===== src/rtl/mmu_pkg.sv =====
// mmu_pkg: shared constants and FSM encoding for the translation walker.
package mmu_pkg;
    localparam int DEF_PAGE_BITS = 12;
    localparam int PTE_V = 0;
    localparam int PTE_W = 1;
    typedef enum logic [1:0] {IDLE, MEM_REQ, MEM_WAIT, RESP} state_t;
endpackage


===== src/rtl/mmu_tlb.sv =====
// mmu_tlb: fully-associative TLB with combinational lookup and invalid-first/round-robin fill.
module mmu_tlb #(
    parameter int TLB_ENTRIES = 4,
    parameter int VPN_W       = 20
) (
    input  logic             clk,
    input  logic             rst,
    input  logic             flush,
    input  logic [VPN_W-1:0] lookup_vpn,
    output logic             hit,
    output logic [VPN_W-1:0] hit_pfn,
    output logic             hit_w,
    input  logic             fill,
    input  logic [VPN_W-1:0] fill_vpn,
    input  logic [VPN_W-1:0] fill_pfn,
    input  logic             fill_w
);
    localparam int IW = $clog2(TLB_ENTRIES);
    logic [TLB_ENTRIES-1:0] valid;
    logic [TLB_ENTRIES-1:0] wr;
    logic [VPN_W-1:0]       vpn [TLB_ENTRIES];
    logic [VPN_W-1:0]       pfn [TLB_ENTRIES];
    logic [IW-1:0]          rr;
    logic [IW-1:0]          victim;

    // A flush in the same cycle turns any lookup into a miss.
    always_comb begin
        hit     = 1'b0;
        hit_pfn = '0;
        hit_w   = 1'b0;
        for (int i = 0; i < TLB_ENTRIES; i++)
            if (valid[i] && vpn[i] == lookup_vpn) begin
                hit     = !flush;
                hit_pfn = pfn[i];
                hit_w   = wr[i];
            end
    end

    // Descending scan so the lowest free slot wins; falls back to the round-robin slot.
    always_comb begin
        victim = rr;
        for (int i = TLB_ENTRIES - 1; i >= 0; i--)
            if (!valid[i]) victim = IW'(i);
    end

    always_ff @(posedge clk) begin
        if (rst) begin
            valid <= '0;
            rr    <= '0;
        end else if (flush) begin
            valid <= '0;
        end else if (fill) begin
            valid[victim] <= 1'b1;
            rr            <= rr + 1'b1;
        end
    end

    always_ff @(posedge clk) begin
        if (fill && !flush) begin
            vpn[victim] <= fill_vpn;
            pfn[victim] <= fill_pfn;
            wr[victim]  <= fill_w;
        end
    end
endmodule


===== src/rtl/mmu_ptw.sv =====
// mmu_ptw: translation responder; TLB lookup on accept, single-level PTE walk on miss.
module mmu_ptw
    import mmu_pkg::*;
#(
    parameter int TLB_ENTRIES = 4,
    parameter int PAGE_BITS   = DEF_PAGE_BITS
) (
    input  logic        clk,
    input  logic        rst,
    input  logic [31:0] ptbr,
    input  logic        flush,
    input  logic        req_valid,
    output logic        req_ready,
    input  logic [31:0] req_va,
    input  logic        req_write,
    output logic        mem_req_valid,
    input  logic        mem_req_ready,
    output logic [31:0] mem_req_addr,
    input  logic        mem_rsp_valid,
    input  logic [31:0] mem_rsp_data,
    output logic        rsp_valid,
    input  logic        rsp_ready,
    output logic [31:0] rsp_pa,
    output logic        rsp_fault
);
    localparam int VPN_W = 32 - PAGE_BITS;
    state_t           state, state_nx;
    logic [31:0]      va_q, pa_q, addr_q;
    logic             write_q, fault_q;
    logic             accept, pte_take, pte_fault, hit_fault, fill;
    logic             tlb_hit, tlb_w;
    logic [VPN_W-1:0] tlb_pfn, req_vpn, pte_pfn;
    logic             unused_pte;

    assign req_vpn    = req_va[31:PAGE_BITS];
    assign pte_pfn    = mem_rsp_data[31:PAGE_BITS];
    assign accept     = req_valid && state == IDLE;
    assign pte_take   = mem_rsp_valid && state == MEM_WAIT;
    assign hit_fault  = req_write && !tlb_w;
    assign pte_fault  = !mem_rsp_data[PTE_V] || (write_q && !mem_rsp_data[PTE_W]);
    assign fill       = pte_take && mem_rsp_data[PTE_V];
    assign unused_pte = ^mem_rsp_data[PAGE_BITS-1:2];

    mmu_tlb #(
        .TLB_ENTRIES(TLB_ENTRIES),
        .VPN_W      (VPN_W)
    ) u_tlb (
        .clk       (clk),
        .rst       (rst),
        .flush     (flush),
        .lookup_vpn(req_vpn),
        .hit       (tlb_hit),
        .hit_pfn   (tlb_pfn),
        .hit_w     (tlb_w),
        .fill      (fill),
        .fill_vpn  (va_q[31:PAGE_BITS]),
        .fill_pfn  (pte_pfn),
        .fill_w    (mem_rsp_data[PTE_W])
    );

    always_ff @(posedge clk) begin
        if (rst) state <= IDLE;
        else     state <= state_nx;
    end

    always_comb begin
        state_nx      = state;
        req_ready     = state == IDLE;
        mem_req_valid = state == MEM_REQ;
        rsp_valid     = state == RESP;
        case (state)
            IDLE:     if (req_valid) state_nx = tlb_hit ? RESP : MEM_REQ;
            MEM_REQ:  if (mem_req_ready) state_nx = MEM_WAIT;
            MEM_WAIT: if (mem_rsp_valid) state_nx = RESP;
            RESP:     if (rsp_ready) state_nx = IDLE;
            default:  state_nx = IDLE;
        endcase
    end

    // Result registers are loaded speculatively from the TLB on accept and overwritten by the walk on a miss.
    always_ff @(posedge clk) begin
        if (rst) begin
            va_q    <= '0;
            write_q <= 1'b0;
            addr_q  <= '0;
            pa_q    <= '0;
            fault_q <= 1'b0;
        end else if (accept) begin
            va_q    <= req_va;
            write_q <= req_write;
            addr_q  <= ptbr + (32'(req_vpn) << 2);
            fault_q <= hit_fault;
            pa_q    <= hit_fault ? '0 : {tlb_pfn, req_va[PAGE_BITS-1:0]};
        end else if (pte_take) begin
            fault_q <= pte_fault;
            pa_q    <= pte_fault ? '0 : {pte_pfn, va_q[PAGE_BITS-1:0]};
        end
    end

    assign mem_req_addr = addr_q;
    assign rsp_pa       = pa_q;
    assign rsp_fault    = fault_q;
endmodule


===== config.mk =====
export PLATFORM = asap7
export DESIGN_NAME = mmu_ptw
export DESIGN_NICKNAME = d
export VERILOG_FILES = /design/src/rtl/mmu_pkg.sv /design/src/rtl/mmu_tlb.sv /design/src/rtl/mmu_ptw.sv
export SDC_FILE = /design/constraint.sdc
export NUM_CORES = 1
export LEC_CHECK = 0
export BUFFER_PORTS_ARGS = -buffer_cell BUFx2_ASAP7_75t_R
export CORE_AREA = 1 1 19.4 19.6
export CORNER = WC
export CTS_CLUSTER_DIAMETER = 25
export CTS_CLUSTER_SIZE = 14
export DETAILED_ROUTE_END_ITERATION = 16
export DIE_AREA = 0 0 20.4 20.6
export HOLD_SLACK_MARGIN = 5.0
export MAX_ROUTING_LAYER = M5
export PLACE_DENSITY = 0.86
export RECOVER_POWER = 50
export SKIP_LAST_GASP = 1
export SLEW_MARGIN = 25
export SYNTH_ARGS = -nofsm -noshare
export SYNTH_HDL_FRONTEND = slang
export SYNTH_SLANG_ARGS = --single-unit

===== constraint.sdc =====
# times in ps, capacitances in fF
create_clock -name clk -period 1074 [get_ports clk]
set_input_delay 161.1 -clock clk [delete_from_list [all_inputs] [get_ports clk]]
set_output_delay 161.1 -clock clk [all_outputs]
set_load 3 [all_outputs]

===== asap7_excerpts/config.mk =====
# From asap7/config.mk (excerpt)
# A value set with ?= is a default, which the design's own settings replace.
export DONT_USE_CELLS          = *x1p*_ASAP7* *xp*_ASAP7*
export DONT_USE_CELLS          += SDF* ICG*
export IO_PLACER_H             ?= M4
export IO_PLACER_V             ?= M5
export MIN_ROUTING_LAYER       ?= M2
export MIN_CLK_ROUTING_LAYER   ?= M4
export MAX_ROUTING_LAYER       ?= M7

===== asap7_excerpts/tech.lef =====
# From asap7/lef/asap7_tech_1x_201209.lef (excerpt)
LAYER M1
  TYPE ROUTING ;
  DIRECTION VERTICAL ;
  PITCH 0.036 ;
  WIDTH 0.018 ;
END M1
LAYER M2
  TYPE ROUTING ;
  DIRECTION HORIZONTAL ;
  WIDTH 0.018 ;
  PITCH 0.045 0.036 ;
END M2
LAYER M3
  TYPE ROUTING ;
  DIRECTION VERTICAL ;
  PITCH 0.036 ;
  WIDTH 0.018 ;
END M3
LAYER M4
  TYPE ROUTING ;
  DIRECTION HORIZONTAL ;
  PITCH 0.048 ;
  WIDTH 0.024 ;
END M4
LAYER M5
  TYPE ROUTING ;
  DIRECTION VERTICAL ;
  PITCH 0.048 ;
  WIDTH 0.024 ;
END M5
LAYER M6
  TYPE ROUTING ;
  DIRECTION HORIZONTAL ;
  PITCH 0.064 ;
  WIDTH 0.032 ;
END M6
LAYER M7
  TYPE ROUTING ;
  DIRECTION VERTICAL ;
  PITCH 0.064 ;
  WIDTH 0.032 ;
  TYPE ROUTING ;
  DIRECTION VERTICAL ;
END M7
# From asap7/lef/asap7sc7p5t_28_R_1x_220121a.lef (excerpt)
SITE asap7sc7p5t
  CLASS CORE ;
  SIZE 0.054 BY 0.270 ;
END asap7sc7p5t

===== asap7_excerpts/setRC.tcl =====
# From asap7/setRC.tcl (excerpt)
# kohm/um and fF/um, for estimates until the routed wires are extracted.
set_layer_rc -layer M2 -resistance 4.62311E-02 -capacitance 1.84542E-01
set_layer_rc -layer M3 -resistance 3.63251E-02 -capacitance 1.53955E-01
set_layer_rc -layer M4 -resistance 2.03083E-02 -capacitance 1.89434E-01
set_layer_rc -layer M5 -resistance 1.93005E-02 -capacitance 1.71593E-01
set_layer_rc -layer M6 -resistance 1.18619E-02 -capacitance 1.76146E-01
set_layer_rc -layer M7 -resistance 1.25311E-02 -capacitance 1.47030E-01
set_wire_rc -signal -resistance 3.23151E-02 -capacitance 1.73323E-01
set_wire_rc -clock -resistance 5.13971E-02 -capacitance 1.44549E-01

===== asap7_excerpts/cells.lib =====
/* Parts of the Liberty data used for synthesis and timing (excerpt, values as in the source). It
   holds, for a selection of cell families, the type with the most instances after synthesis (run
   1). Some cells of the worst setup path after synthesis (run 1) are included. Some of that path's
   arcs have their delay table, with only the index points near the path's slews and loads. Of an
   arc's conditions, only those that set its delay on the path are kept. The other tables are
   samples, cut to their first index points. Units and nominal conditions, the same in each file,
   are given once. Other cells, attributes and tables are omitted. */
/* asap7/lib/NLDM/asap7sc7p5t_AO_RVT_SS_nldm_211120.lib.gz */
library (asap7sc7p5t_AO_RVT_SS_nldm_211120) {
  delay_model : table_lookup;
  capacitive_load_unit (1,ff);
  leakage_power_unit : "1pW";
  time_unit : "1ps";
  voltage_unit : "1V";
  nom_temperature : 100;
  nom_voltage : 0.63;
  operating_conditions (PVT_0P63V_100C) {
    process : 1;
    temperature : 100;
    voltage : 0.63;
  }
  lu_table_template (delay_template_7x7_x1) {
    variable_1 : input_net_transition;
    variable_2 : total_output_net_capacitance;
  }
  cell (AO21x1_ASAP7_75t_R) {
    area : 0.08748;
    leakage_power () {
      value : 1595.57;
    }
    pin (Y) {
      direction : output;
      function : "(A1 * A2) + (B)";
    }
    pin (A1) {
      direction : input;
      capacitance : 0.514506;
    }
    pin (A2) {
      direction : input;
      capacitance : 0.528252;
    }
    pin (B) {
      direction : input;
      capacitance : 0.529141;
    }
  }
  cell (AO31x2_ASAP7_75t_R) {
    area : 0.23328;
    pin (Y) {
      direction : output;
      function : "(A1 * A2 * A3) + (B)";
      timing () {
        related_pin : "A2";
        timing_sense : positive_unate;
        timing_type : combinational;
        cell_fall (delay_template_7x7_x1) {
          index_1 ("20, 40");
          index_2 ("1.44, 2.88");
          values ( \
            "32.2904, 36.9", \
            "36.9097, 41.5497" \
          );
        }
      }
    }
    pin (A1) {
      direction : input;
      capacitance : 1.02485;
    }
    pin (A2) {
      direction : input;
      capacitance : 0.952211;
    }
    pin (A3) {
      direction : input;
      capacitance : 0.942882;
    }
    pin (B) {
      direction : input;
      capacitance : 0.85922;
    }
  }
}
/* asap7/lib/NLDM/asap7sc7p5t_INVBUF_RVT_SS_nldm_220122.lib.gz */
library (asap7sc7p5t_INVBUF_RVT_SS_nldm_211120) {
  lu_table_template (delay_template_7x7_x1) {
    variable_1 : input_net_transition;
    variable_2 : total_output_net_capacitance;
  }
  power_lut_template (power_template_7x7_x1) {
    variable_1 : input_transition_time;
    variable_2 : total_output_net_capacitance;
  }
  cell (BUFx2_ASAP7_75t_R) {
    area : 0.0729;
    leakage_power () {
      value : 1885.9;
    }
    pin (Y) {
      direction : output;
      function : "A";
      timing () {
        related_pin : "A";
        timing_sense : positive_unate;
        timing_type : combinational;
        cell_rise (delay_template_7x7_x1) {
          index_1 ("10, 20, 40");
          index_2 ("1.44, 2.88");
          values ( \
            "26.3042, 31.6256", \
            "29.897, 35.1704", \
            "36.702, 41.9959" \
          );
        }
      }
      internal_power () {
        related_pin : "A";
        rise_power (power_template_7x7_x1) {
          index_1 ("5, 10");
          index_2 ("1.44, 2.88");
          values ( \
            "0.136934, 0.143171", \
            "0.135041, 0.141069" \
          );
        }
      }
    }
    pin (A) {
      direction : input;
      capacitance : 0.5065;
    }
  }
}
/* asap7/lib/NLDM/asap7sc7p5t_SEQ_RVT_SS_nldm_220123.lib */
library (asap7sc7p5t_SEQ_RVT_SS_nldm_220123) {
  power_lut_template (passive_power_template_7x1) {
    variable_1 : input_transition_time;
  }
  cell (DFFHQNx1_ASAP7_75t_R) {
    area : 0.2916;
    leakage_power () {
      value : 3148.24;
    }
    pin (QN) {
      direction : output;
      function : "IQN";
    }
    pin (CLK) {
      direction : input;
      capacitance : 0.446638;
      internal_power () {
        when : "(!D * !QN)";
        fall_power (passive_power_template_7x1) {
          index_1 ("5, 10");
          values ( \
            "0.451302, 0.449199" \
          );
        }
      }
    }
    pin (D) {
      direction : input;
      capacitance : 0.524726;
    }
    ff (IQN,IQNN) {
      clocked_on : "CLK";
      next_state : "!D";
    }
  }
}
/* asap7/lib/NLDM/asap7sc7p5t_SIMPLE_RVT_SS_nldm_211120.lib.gz */
library (asap7sc7p5t_SIMPLE_RVT_SS_nldm_211120) {
  lu_table_template (delay_template_7x7_x1) {
    variable_1 : input_net_transition;
    variable_2 : total_output_net_capacitance;
  }
  cell (AND2x2_ASAP7_75t_R) {
    area : 0.08748;
    leakage_power () {
      value : 2258.46;
    }
    pin (Y) {
      direction : output;
      function : "(A * B)";
      timing () {
        related_pin : "A";
        timing_sense : positive_unate;
        timing_type : combinational;
        cell_fall (delay_template_7x7_x1) {
          index_1 ("20, 40");
          index_2 ("1.44, 2.88, 5.76");
          values ( \
            "34.9035, 39.6551, 47.6741", \
            "42.3114, 47.0452, 55.0957" \
          );
        }
      }
    }
    pin (A) {
      direction : input;
      capacitance : 0.447496;
    }
    pin (B) {
      direction : input;
      capacitance : 0.490388;
    }
  }
  cell (MAJx2_ASAP7_75t_R) {
    area : 0.13122;
    pin (Y) {
      direction : output;
      function : "(A * B) + (A * C) + (B * C)";
      timing () {
        related_pin : "C";
        timing_sense : positive_unate;
        timing_type : combinational;
        when : "(!A * B)";
        cell_fall (delay_template_7x7_x1) {
          index_1 ("10, 20, 40, 80");
          index_2 ("1.44, 2.88");
          values ( \
            "42.5983, 48.054", \
            "45.5792, 51.0205", \
            "50.9122, 56.3438", \
            "59.708, 65.3224" \
          );
        }
      }
    }
    pin (A) {
      direction : input;
      capacitance : 0.55588;
    }
    pin (B) {
      direction : input;
      capacitance : 1.04623;
    }
    pin (C) {
      direction : input;
      capacitance : 0.882621;
    }
  }
}

# Word level (Yosys, flattened, before mapping)
# Memories as Yosys holds them, arrays and structs flattened.
# Cells that the tools add are included.
[word_totals]
register_bits = 110
latch_bits = 0
mem_bits_rw = 160
rom_bits = 0
input_bits = 104
output_inout_bits = 68
wordCells = 82
n_memories = 2
[classes]
addsub = 2
mul = 0
div_mod_pow = 0
order_cmp = 2
n_eq_ne = 11
shift = 0
muxes = 33
n_bitwise = 2
n_reduce_logical = 21
[mem_list]
columns = ["memory", "words", "word_bits", "rd", "rd_clocked_by_memory_dff", "wr", "line_no", "text"]
rows = [
  ["u_tlb.pfn", 4, 20, 4, 0, 1, "mmu_tlb.sv:22", "logic [VPN_W-1:0] pfn [TLB_ENTRIES];"],
  ["u_tlb.vpn", 4, 20, 4, 0, 1, "mmu_tlb.sv:21", "logic [VPN_W-1:0] vpn [TLB_ENTRIES];"],
]
[op_table]
columns = ["op", "n"]
rows = [
  ["two-way mux 32 bit", 4],
  ["equality test 20 bit", 4],
  ["two-way mux 20 bit", 4],
  ["adder 32 x 22 -> 32 bit", 1],
  ["two-way mux 2 bit", 9],
  ["two-way mux 1 bit", 13],
  ["logical AND 1 bit", 11],
  ["case mux 2 bit (4 select lines)", 1],
  ["bitwise mux 4 bit", 1],
  ["equality test 2 bit (second input constant)", 2],
  ["zero test 1 bit", 4],
  ["inequality test 2 x 1 -> 1 bit (second input constant)", 2],
  ["inequality test 2 bit (second input constant)", 2],
  ["OR 4 bit", 1],
  ["AND reduction 4 bit", 1],
  ["< comparator 2 x 3 -> 1 bit (second input constant)", 1],
  ["adder 2 x 1 -> 2 bit (second input constant)", 1],
  ["demux 1 bit (select 2 bit)", 1],
  ["equality test 2 x 1 -> 1 bit (second input constant)", 1],
  [">= comparator 2 x 1 -> 1 bit (second input constant)", 1],
  ["zero test 2 bit", 1],
  ["AND reduction 2 bit", 1],
  ["nonzero test 2 bit", 1],
  ["OR reduction 2 bit", 1],
  ["2 further kinds", 2],
]

# Depth between registers and ports, before layout
# Gate-level depths: netlist (run 1).
[logic_depth]
depth_word = 10
depth_mapped = 14
ltp_nobuf = 13

# Hierarchy
# A second synthesis (run 1) with hierarchy kept.
[hier_totals]
hier_cells = 1617
hier_area_um2 = 207.167
[modules_own_cells]
columns = ["module", "instances", "cells_each", "area_each_um2", "seq_area_each_um2"]
rows = [
  ["mmu_tlb", 1, 859, 115.984, 49.572],
  ["mmu_ptw", 1, 758, 91.183, 29.160],
]

# Worst setup path after synthesis (run 1)
# OpenSTA, ideal clock, no wires.
[synth_timing]
path_kind = "input to register"
from = "in req_va[12]"
to = "reg addr_q[19], in the netlist mem_req_addr[19]"
setup_ps = 27.6
arrival_time_ps = 687.4
required_time_ps = 1046.4
slack_ps = 359.1
path_stages = 14
path_buffers = 2
cell_sequence = "BUFx4f -> AND2x2 -> FAx1 -> INVx1 -> FAx1 -> INVx1 -> MAJx2 -> MAJx2 -> AO21x1 -> AO21x1 -> AO31x2 -> XOR2x2 -> OA211x2 -> BUFx2"
[synth_between]
elab_chain_len = 1
[synth_lines]
columns = ["item", "line_no", "text"]
rows = [
  ["start: declaration", "mmu_ptw.sv:14", "input logic [31:0] req_va,"],
  ["adder 32 x 22 -> 32 bit", "mmu_ptw.sv:91", "addr_q <= ptbr + (32'(req_vpn) << 2);"],
  ["end signal: assignment", "mmu_ptw.sv:91", ""],
  ["end: declaration", "mmu_ptw.sv:28", "logic [31:0] va_q, pa_q, addr_q;"],
]
# Every way passes these cells.
# A chain may end at the register's enable or synchronous reset.

# Final worst setup path (run 1)
[layout_timing]
from = "reg state[0]"
to = "mem u_tlb.pfn[0][4]"
[layout_between]
elab_chain_len = 6
[layout_lines]
columns = ["item", "line_no", "text"]
rows = [
  ["start: declaration", "mmu_ptw.sv:27", "state_t state, state_nx;"],
  ["start signal: assignment", "mmu_ptw.sv:63", "else state <= state_nx;"],
  ["equality test 2 bit", "mmu_ptw.sv:38", "assign pte_take = mem_rsp_valid && state == MEM_WAIT;"],
  ["logical AND 1 bit", "mmu_ptw.sv:38", ""],
  ["logical AND 1 bit", "mmu_ptw.sv:41", "assign fill = pte_take && mem_rsp_data[PTE_V];"],
  ["logical AND 1 bit", "mmu_tlb.sv:59", "if (fill && !flush) begin"],
  ["two-way mux 1 bit", "mmu_tlb.sv:59", ""],
  ["two-way mux 1 bit (not written as such)", "mmu_tlb.sv:61", "pfn[victim] <= fill_pfn;"],
  ["end: declaration", "mmu_tlb.sv:22", ""],
]
# Every way passes these cells.

# Cells and area after synthesis (run 1), for the excerpt's cell types
[synth_cell_usage]
columns = ["cell", "n", "total_area_um2"]
rows = [
  ["DFFHQNx1", 270, 78.732],
  ["BUFx2", 152, 11.081],
  ["AO21x1", 123, 10.760],
  ["AND2x2", 119, 10.410],
  ["MAJx2", 7, 0.919],
  ["AO31x2", 2, 0.467],
  ["types not in the excerpt (36)", 947, 99.917],
  ["all cells", 1620, 212.285],
]

# Slew, load and delay along the worst setup path after synthesis (run 1)
# OpenSTA, ideal clock, no wires.
[synth_launch]
path_kind = "input to register"
input_arrival_ps = 161.1
[synth_path_arcs]
columns = ["cell", "arc", "edge_in_out", "input_slew_ps", "output_load_fF", "cell_delay_ps", "out_arrival_ps"]
rows = [
  ["BUFx4f", "A to Y", "fall to fall", 0.0, 6.34, 29.8, 190.9],
  ["AND2x2", "A to Y", "fall to fall", 23.0, 1.40, 35.9, 226.8],
  ["FAx1", "CI to CON", "fall to rise", 15.3, 0.58, 28.9, 255.7],
  ["INVx1", "A to Y", "rise to fall", 51.0, 2.47, 32.6, 288.2],
  ["FAx1", "CI to CON", "fall to rise", 35.8, 1.48, 46.8, 335.0],
  ["INVx1", "A to Y", "rise to fall", 75.4, 0.88, 25.2, 360.3],
  ["MAJx2", "C to Y", "fall to fall", 26.7, 0.88, 45.3, 405.5],
  ["MAJx2", "C to Y", "fall to fall", 16.4, 1.86, 46.1, 451.6],
  ["AO21x1", "A1 to Y", "fall to fall", 21.3, 1.86, 41.3, 492.9],
  ["AO21x1", "A1 to Y", "fall to fall", 26.1, 3.20, 49.9, 542.9],
  ["AO31x2", "A2 to Y", "fall to fall", 38.7, 1.42, 36.6, 579.4],
  ["XOR2x2", "B to Y", "fall to rise", 14.4, 0.48, 47.3, 626.7],
  ["OA211x2", "A2 to Y", "rise to rise", 13.6, 0.51, 35.5, 662.2],
  ["BUFx2", "A to Y", "rise to rise", 16.2, 0.52, 25.2, 687.4],
]
[synth_capture]
arrival_time_ps = 687.4
required_time_ps = 1046.4
slack_ps = 359.1

==> impl_metrics.json, run 1 <==
{
  "p_leak_nw": 2654,
  "status": "complete, but fails checks",
  "dpl_cell_area_um2": 216.7,
  "cts_sinks": 270,
  "root_buffer": "BUFx4",
  "die_x_um": 20.40,
  "avgRoutedWirePerCell_um": 2.441,
  "ant_nets": 0,
  "violations": "max-slew violations",
  "grt_first_pass_wirelength_um": 6764,
  "grt_max_degree": 68,
  "ctsHoldBuffers": 0,
  "grt.total_usage_pct": 15.93,
  "vias": 14520,
  "layout-drive-gt1-share_pct": 38.29,
  "top_layer": "M5",
  "worstPathArrival_ps": 874,
  "route.m3.wl_um": 2037,
  "clk_latency_ps": 141,
  "report.final.slew_viol_count": 68,
  "ys_ff_latch": 270,
  "max_freq_mhz": 1344,
  "wl_m2_um": 1661,
  "antenna_cells": 0,
  "power.share.sequential_pct": 53.5,
  "hold_violations": 0,
  "power_density_mw_per_mm2": 2474,
  "drtIter0Drc": 327,
  "synth_area_um2": 212.3,
  "finalCritPeriodShare_pct": 69.29,
  "cp_max_fo": 41,
  "finalSetupTns_ps": 0,
  "p_sw_mw": 0.1517,
  "drt-pass1-iter-count": 4,
  "hold_ws_ps": 62.10,
  "dp_hpwl_um": 3054,
  "rsz0062_at_grt": "false",
  "yosys-top-cells-area": "DFFHQNx1 (37%), BUFx2 (5.2%), AOI21x1 (5.2%)",
  "hold_path_class": "in -> reg",
  "cap_violations": 0,
  "wl_um": 4386,
  "std_cell_rows": 68,
  "p_comb_share_pct": 23.4,
  "gr-total-overflow": 0,
  "final_area_um2": 221.4,
  "htree_levels": 1,
  "post-route-min-period_ps": 744.1,
  "skew_ps": 10.08,
  "initial_core_util_pct": 62.98,
  "yosysUniqueCellTypes": 42,
  "vdd_drop_max_mv": 0.8447,
  "power.share.clock_pct": 23.2,
  "endpoint_kind": "flop",
  "clockBufferDepth": 3,
  "synth.top_cell.area_share_pct": 37.09,
  "yosysTopAreaCell": "DFFHQNx1",
  "core_um2": 337.1,
  "io_buffers": 161,
  "setup_violations": 0,
  "p_sw_share_pct": 27.70,
  "fp.dieH_um": 20.60,
  "cts_buffers": 23,
  "maxSlewHeadroom_pct": -40.05,
  "yosys_warnings": 1,
  "ys_seq_area_share_pct": 37.09,
  "drc": 0,
  "ios": 172,
  "grt_pass1_vias": 13250,
  "path_class": "reg -> reg",
  "post_cts_resized": 0,
  "synthToLayoutAreaGrowth_pct": 4.313,
  "async_flop_share_pct": 0,
  "tightest_slew_ps": 448.2,
  "ys.flop_type": "DFFHQNx1",
  "synthCells": 1620,
  "gp_congestion": 0.6819,
  "power_mw": 0.5478,
  "critPathRequiredTime_ps": 1204,
  "wl_m4_um": 526,
  "setup.worst_path.start_class": "flop",
  "cts.clk_slew.worst_paths_ps": 29,
  "synth_nets": 1726,
  "cts_setup_buffers": 0,
  "p_int_mw": 0.3934,
  "post_synth.cell_area_avg_um2": 0.1310,
  "finish.net_count": 1768,
  "via_per_inst": 8.080,
  "cts_tree": "built",
  "die-area_um2": 420.2
}
-- state kept, by name (all words and copies together), names as in the netlist --
signal / cells
write_q: 1
u_tlb.rr: 2
u_tlb.vpn: 80
va_q: 32
u_tlb.valid: 4
state: 2
rsp_pa: 32
mem_req_addr: 32
u_tlb.pfn: 80
u_tlb.wr: 4
rsp_fault: 1
-- cell usage after synthesis, drive strengths merged, types with 4 or more instances --
| master | count |
|---|---|
| OAI21 | 19 |
| BUF | 180 |
| OR2 | 23 |
| AND2 | 119 |
| OA33 | 17 |
| AOI211 | 19 |
| OA211 | 95 |
| DFFHQN | 270 |
| AND3 | 53 |
| OR3 | 41 |
| NOR3 | 5 |
| NAND2 | 97 |
| OR4 | 31 |
| AOI21 | 95 |
| AO22 | 9 |
| XNOR2 | 61 |
| AND4 | 4 |
| OR5 | 11 |
| OA21 | 64 |
| OAI22 | 11 |
| AO221 | 16 |
| NOR2 | 91 |
| MAJ | 7 |
| XOR2 | 33 |
| AO21 | 124 |
| INV | 109 |
-- final timing paths --
| kind | from | endpoint | slack [ps] | depth (start not counted) |
|---|---|---|---|---|
| worst min register to register | u_tlb.vpn[2][5] | u_tlb.vpn[2][5] | 82 | 1 |
| worst min-delay path | mem_rsp_data[21] | u_tlb.pfn[1][9] | 62 | 2 |
| worst max register to register | state[0] | u_tlb.pfn[0][4] | 330 | 9 |
| worst max-delay path | state[0] | u_tlb.pfn[0][4] | 330 | 9 |
-- through the flow --
stage	worst slack (ps)	util, %	cells
detailed placement	244.0	64.30	1767
finish	329.9	65.69	1797
global route	303.2	65.69	1797
global placement	246.5	63.97	1759
CTS	337.7	65.52	1791
floorplan	359.1	-	1620
-- layout by cell type (no fill, tap or decap), types with 20 or more instances in the layout --
cell	instances
OA21x2	64
NAND2x1	97
XOR2x2	33
INVx1	109
AOI21x1	95
BUFx2	185
DFFHQNx1	270
OR2x2	23
NOR2x1	91
BUFx8	20
AND2x2	119
AND3x1	53
OR4x1	29
AO21x1	123
XNOR2x2	47
OA211x2	95
OR3x1	41
-- kinds of logic after synthesis --
kind of cell	count (synthesis)	synth area share [%]
fa+ha+maj	9	0.6250
xor+xnor	94	7.198
buf+inv	289	8.894
flops	270	37.09
compound gates	481	25.89
simple gates	477	20.30
-- power groups by stage --
| stage | Sequential, mW | Combinational (mW) | Clock, mW |
|---|---|---|---|
| 6_report | 0.293 | 0.128 | 0.127 |
| 5_1_grt | 0.294 | 0.134 | 0.134 |
| 4_1_cts | 0.293 | 0.127 | 0.127 |
| 3_5_place_dp | 0.301 | 0.127 | 0 |
| 3_3_place_gp | 0.300 | 0.125 | 0 |
| 2_1_floorplan | 0.297 | 0.111 | 0 |
-- layer usage --
layer,vias up,global-route usage (%)
M1,5553,-
M2,7802,31.10
M3,993,23.66
M4,172,2.326
M5,0,2.655
M6,0,-
M7,-,-
-- worst max-delay path, cell delays in order, from the launching register on --
cell,delay (ps)
DFFHQNx1,110
INVx1,52
OR4x1,86
OR2x2,66
NOR2x1,20
BUFx5,69
AND2x2,121
BUFx2,118
NOR2x1,35
AO21x1,38
-- layout make-up --
class | count | area (um2)
Clock inverter | 1 | 0.3208
Inverter | 109 | 4.768
Sequential cell | 270 | 78.73
Multi-Input combinational cell | 1061 | 114.7
Timing Repair Buffer | 197 | 15.18
Fill cell | 1719 | 115.6
Tap cell | 136 | 3.966
Clock buffer | 23 | 3.805
No activity file was read; power rests on OpenSTA's default activity.
==> inputs of run 2 (changes only) <==
- ABC_AREA: default -> 1
- CORE_AREA: 1 1 19.4 19.6 -> 1 1 21.2 21.4
- DIE_AREA: 0 0 20.4 20.6 -> 0 0 22.2 22.4
- PLACE_DENSITY: 0.86 -> 0.78
- clock period: 1074 -> 650 ps (I/O delays scaled with it)
==> run 2 against run 1 <==
Effect of this change:
- the run now ends clean
- sequential power up 77%
- wire length rose by 2.9%
- final area up 6.3%
- total power up 93%
- global-route usage is 1.8 points lower
- sequential share of layout area fell by 2.1 points
- utilization fell by 8.0 points
- clock skew increased by 1.5 ps
- critical path type unchanged
==> impl_metrics.json, run 2 <==
{
  "ctsHoldBuffers": 43,
  "path_class": "reg -> reg",
  "die_x_um": 22.20,
  "initial_core_util_pct": 53.02,
  "hold_path_class": "in -> reg",
  "tightest_slew_ps": 212.4,
  "slowest_stage": "DFFHQNx1",
  "clk_latency_ps": 144,
  "reg_top3": "u_tlb.pfn (80), u_tlb.vpn (80)",
  "htree_levels": 1,
  "post_cts_resized": 0,
  "async_flop_share_pct": 0,
  "status": "finished clean",
  "post_synth.cell_area_avg_um2": 0.1197,
  "core_um2": 407.9,
  "ys_seq_area_share_pct": 36.41,
  "grt.total_usage_pct": 14.17,
  "antenna_cells": 0,
  "reg2reg_to": "u_tlb.vpn[1][11]",
  "synthTopCellsByCount": "DFFHQNx1 (270), NOR2x1 (264), INVx1 (238), AO21x1 (235), NAND2x1 (181)",
  "yosys_warnings": 1,
  "synthCells": 1807,
  "power_density_mw_per_mm2": 4485,
  "endpoint_kind": "flop",
  "rrSetupSlack_ps": 84,
  "cts_setup_buffers": 0,
  "setup_violations": 0,
  "vdd_drop_max_mv": 1.893,
  "n_fill_cell": 2120,
  "p_leak_nw": 2843,
  "dp_hpwl_um": 3195,
  "maxSlewHeadroom_pct": 33.62,
  "cpPeakStageDelay_ps": 105,
  "r2r.worst_path.cells": 8,
  "yosysTopAreaCell": "DFFHQNx1",
  "yosys-top-cells-area": "DFFHQNx1 (36%), NOR2x1 (11%), AO21x1 (9.5%)",
  "reg2reg_from": "state[1]",
  "wl_um": 4515,
  "ys.flop_type": "DFFHQNx1",
  "report.final.slew_viol_count": 0,
  "avgRoutedWirePerCell_um": 2.131,
  "ios": 172,
  "yosysMostFrequentCell": "DFFHQNx1",
  "layout_commonest_cell": "DFFHQNx1",
  "synthToLayoutAreaGrowth_pct": 8.867,
  "post-route-util_pct": 57.72,
  "dpl_cell_area_um2": 226.7,
  "finalSetupTns_ps": 0,
  "skew_ps": 11.62,
  "hold_ws_ps": 18.01,
  "power_mw": 1.056,
  "worstPathArrival_ps": 684,
  "path_cells": "INVx1, AND3x1, AND3x1, INVx1, OR3x1, BUFx3, NAND2x1, OA21x2",
  "drc": 0,
  "synth_nets": 1913,
  "gr-total-overflow": 0,
  "hold_violations": 0,
  "ant_nets": 0,
  "clockBufferDepth": 3,
  "layout_common_cells": "DFFHQNx1 (270), NOR2x1 (264), INVx1 (236)",
  "cts.clk_slew.worst_paths_ps": 28,
  "final_area_um2": 235.4,
  "via_per_inst": 7.086,
  "cts_buffers": 23,
  "drtIter0Drc": 227,
  "ys_ff_latch": 270,
  "layout-drive-gt1-share_pct": 28.09,
  "die-area_um2": 497.3,
  "critPathCapture": "u_tlb.vpn[1][11]",
  "grt_max_degree": 71,
  "gp_congestion": 0.6231,
  "setup.worst_path.start_class": "flop",
  "cp_max_fo": 40,
  "synth_area_um2": 216.2,
  "synth.top_cell.area_share_pct": 36.41,
  "cts_sinks": 270,
  "post-route-min-period_ps": 565.9,
  "critPathRequiredTime_ps": 768,
  "cp-startpoint": "state[1]",
  "grt_pass1_vias": 13980,
  "root_buffer": "BUFx4",
  "yosysUniqueCellTypes": 29,
  "rsz0062_at_grt": "false",
  "finish.net_count": 2075,
  "fp.dieH_um": 22.40,
  "finalCritPeriodShare_pct": 87.06,
  "io_buffers": 161,
  "vias": 15020,
  "drt-pass1-iter-count": 4,
  "multi_input_area_um2": 118.2,
  "cap_violations": 0,
  "max_freq_mhz": 1767,
  "grt_first_pass_wirelength_um": 7078,
  "std_cell_rows": 75,
  "regArea_um2": 78.73,
  "cts_tree": "built"
}
[run 2: kinds of logic after synthesis]
kind of cell	after synthesis	synth area share (%)
DFF	270	36.41
adders and majority gates	5	0.3708
buffers and inverters	351	8.873
xor gates and xnor gates	60	4.450
and+or+nand+nor	541	22.57
AOI/OAI and AO/OA	580	27.33
[run 2: worst max-delay path: cells and delay by family, from the launching register on]
family / cells / cell delay, ps
simple gates: 4 / 218
buf+inv: 3 / 158
flops: 1 / 105
compound gates: 1 / 39
[run 2: report_power, final]
group	switching (mW)	leakage (nW)	internal [mW]
clock network	0.123	74.9	0.0898
registers	0.0389	828	0.480
logic	0.167	1940	0.154
total	0.329	2840	0.724
[run 2: through the flow]
stage / setup WS (ps) / std cells
floorplan: 59.38 / 1807
global route: 60.10 / 2119
finish: 84.11 / 2119
CTS: 93.88 / 2107
global placement: 25.97 / 2039
detailed placement: 22.44 / 2039
[run 2: area by class of cell]
| cell class | count | share of cell area (%) |
|---|---|---|
| tap | 150 | 1.858 |
| inverter | 239 | 4.459 |
| clock inverter | 2 | 0.1672 |
| sequential | 270 | 33.44 |
| timing repair buffer | 249 | 8.250 |
| clock buffer | 23 | 1.616 |
| multi-input combinational | 1186 | 50.20 |
[run 2: how the worst min path moves through the flow]
stage / start / end / slack [ps] / cells after the start
final: mem_rsp_valid / state[1] / 18 / 4
after detailed placement: mem_req_addr[3] / mem_req_addr[3] / 80 / 1
after global routing: req_va[2] / rsp_pa[2] / 4 / 4
after global placement: mem_req_addr[4] / mem_req_addr[4] / 78 / 1
after CTS: flush / u_tlb.valid[1] / 6 / 3
after floorplan: mem_req_addr[3] / mem_req_addr[3] / 76 / 1
[run 2: per-layer routing]
metal  vias up  wire [um]  GRT usage (%)
M1        6038          -              -
M2        8068       1710          25.75
M3         769       2222          22.61
M4         141        431          2.155
M5           0        152          2.342
M6           0          0              -
M7           -          0              -
==> inputs of run 3 (changes only) <==
- MAX_ROUTING_LAYER: M5 -> default
- clock period: 650 -> 490 ps (I/O delays scaled with it)
==> run 3 against run 2 <==
Effect of this change:
- the flow now finishes with violations (negative setup slack)
- global-route usage shrank 2.6 points
- cell count grew 11%
- fmax grew 9.8%
==> impl_metrics.json, run 3 (synthesized netlist as in run 2, its figures left out) <==
{
  "io_buffers": 161,
  "critPathRequiredTime_ps": 608,
  "wl_m2_um": 1771,
  "synthToLayoutAreaGrowth_pct": 18.42,
  "cts_sinks": 270,
  "std_cell_rows": 75,
  "cts_tree": "built",
  "setup_ws_ps": -25.50,
  "avgRoutedWirePerCell_um": 2.041,
  "cp_common_cell": "NAND2x1",
  "grt_first_pass_wirelength_um": 7500,
  "endpoint_kind": "flop",
  "power_density_mw_per_mm2": 5594,
  "path_class": "reg -> reg",
  "layout_common_cells": "BUFx2 (425), DFFHQNx1 (270), NOR2x1 (264)",
  "drtIter0Drc": 246,
  "hold_violations": 0,
  "grt_max_degree": 55,
  "dp_hpwl_um": 3489,
  "setup_violations": 54,
  "status": "complete, but fails checks",
  "gr-total-overflow": 0,
  "layout-drive-gt1-share_pct": 37.20,
  "ios": 172,
  "grt_pass1_vias": 15150,
  "skew_ps": 11.02,
  "n_fill_cell": 2146,
  "post-route-util_pct": 62.78,
  "rsz0062_at_grt": "true",
  "setup.worst_path.start_class": "flop",
  "hold_path_class": "in -> reg",
  "drc": 0,
  "route.m3.wl_um": 2434,
  "report.final.slew_viol_count": 0,
  "maxSlewHeadroom_pct": 45.37,
  "finish.net_count": 2305,
  "initial_core_util_pct": 53.02,
  "fp.dieH_um": 22.40,
  "drt-pass1-iter-count": 5,
  "htree_levels": 1,
  "grt.total_usage_pct": 11.57,
  "top_layer": "M6",
  "vdd_drop_max_mv": 2.360,
  "clk_latency_ps": 143,
  "path_cells": "NAND2x1, NAND2x1, NOR2x1, NAND2x1, NOR2x1, NAND3x1, NAND2x1, NOR2x1, NAND2x1, AOI21x1, BUFx6f, BUFx12f, NAND2x2, AOI21x1",
  "power_mw": 1.432,
  "p_leak_nw": 3244,
  "reg_top3": "u_tlb.pfn (80), u_tlb.vpn (80)",
  "cpPeakStageDelay_ps": 98,
  "core_um2": 407.9,
  "cp_max_fo": 7,
  "finalCritPeriodShare_pct": 105.2,
  "wl_um": 4795,
  "die-area_um2": 497.3,
  "clockBufferDepth": 3,
  "via_per_inst": 6.864,
  "vias": 16120,
  "regArea_um2": 78.73,
  "gp_congestion": 0.5731,
  "layout_commonest_cell": "BUFx2",
  "multi_input_area_um2": 120.1,
  "max_freq_mhz": 1940,
  "antenna_cells": 0,
  "die_x_um": 22.20,
  "post-route-min-period_ps": 515.5,
  "worstPathArrival_ps": 633,
  "wl_m4_um": 418,
  "root_buffer": "BUFx4",
  "cts.clk_slew.worst_paths_ps": 29,
  "ant_nets": 0,
  "cap_violations": 0,
  "slowest_stage": "DFFHQNx1",
  "tightest_slew_ps": 174.8,
  "cts_buffers": 23,
  "violations": "negative setup slack"
}
==> run 3: cell count changes in the layout (fill, tap and decap cells not counted), moves of 10 or more <==
cell / previous run / this run
BUFx6f: 4 / 18
NAND2x1: 181 / 150
BUFx2: 228 / 425
NAND2x2: 0 / 31
BUFx3: 9 / 19
==> run 3: area by class of cell <==
cell class | instances | share of cell area, %
multi-input combinational | 1186 | 46.92
sequential | 270 | 30.75
inverter | 239 | 4.128
tap | 150 | 1.708
timing repair buffer | 479 | 14.86
clock inverter | 2 | 0.1537
clock buffer | 23 | 1.486
==> run 3: worst paths after layout <==
| kind | startpoint | to | slack (ps) | cells after the start |
|---|---|---|---|---|
| worst min-delay path | mem_rsp_data[21] | rsp_pa[21] | 14 | 5 |
| worst max-delay path | u_tlb.vpn[2][12] | rsp_pa[20] | -25 | 14 |
| worst max register to register | u_tlb.vpn[2][12] | rsp_pa[20] | -25 | 14 |
| worst min register to register | mem_req_addr[4] | mem_req_addr[4] | 80 | 1 |
==> run 3: critical path: cells and delay by family (launching register included) <==
kind,cells,cell delay (ps)
flops,1,98
simple gates,10,264
buf+inv,2,82
compound gates,2,38
==> run 3: power by group <==
group	internal (mW)	leakage [nW]	switching [mW]
registers	0.637	828	0.0516
logic	0.229	2340	0.233
clock network	0.119	74.9	0.160
==> run 3: timing repair <==
action	4_1_cts	5_1_grt
gates cloned	4	0
hold buffers	103	10
pin swaps	29	15
setup endpoints to repair	33	83
hold endpoints to repair	152	10
setup buffers	6	4
resized for setup	24	11
==> run 3: stage by stage <==
stage	hold WS (ps)	cell area, um2	worst slack (ps)	std cells	setup TNS [ps]
floorplan	75.57	218.9	-50.28	1807	-815.0
global placement	78.36	241.8	-83.61	2199	-2918
detailed placement	78.74	241.8	-90.67	2199	-3407
CTS	5.965	255.2	-20.15	2335	-524.9
global route	5.153	256.1	-41.29	2349	-1892
finish	14.09	256.1	-25.50	2349	-825.9
==> run 3: layer usage <==
metal	track usage (%)	vias to the layer above
M3	24.85	832
M4	2.013	151
M7	0	-
M2	26.60	8642
M1	-	6497
M6	0	0
M5	2.487	2
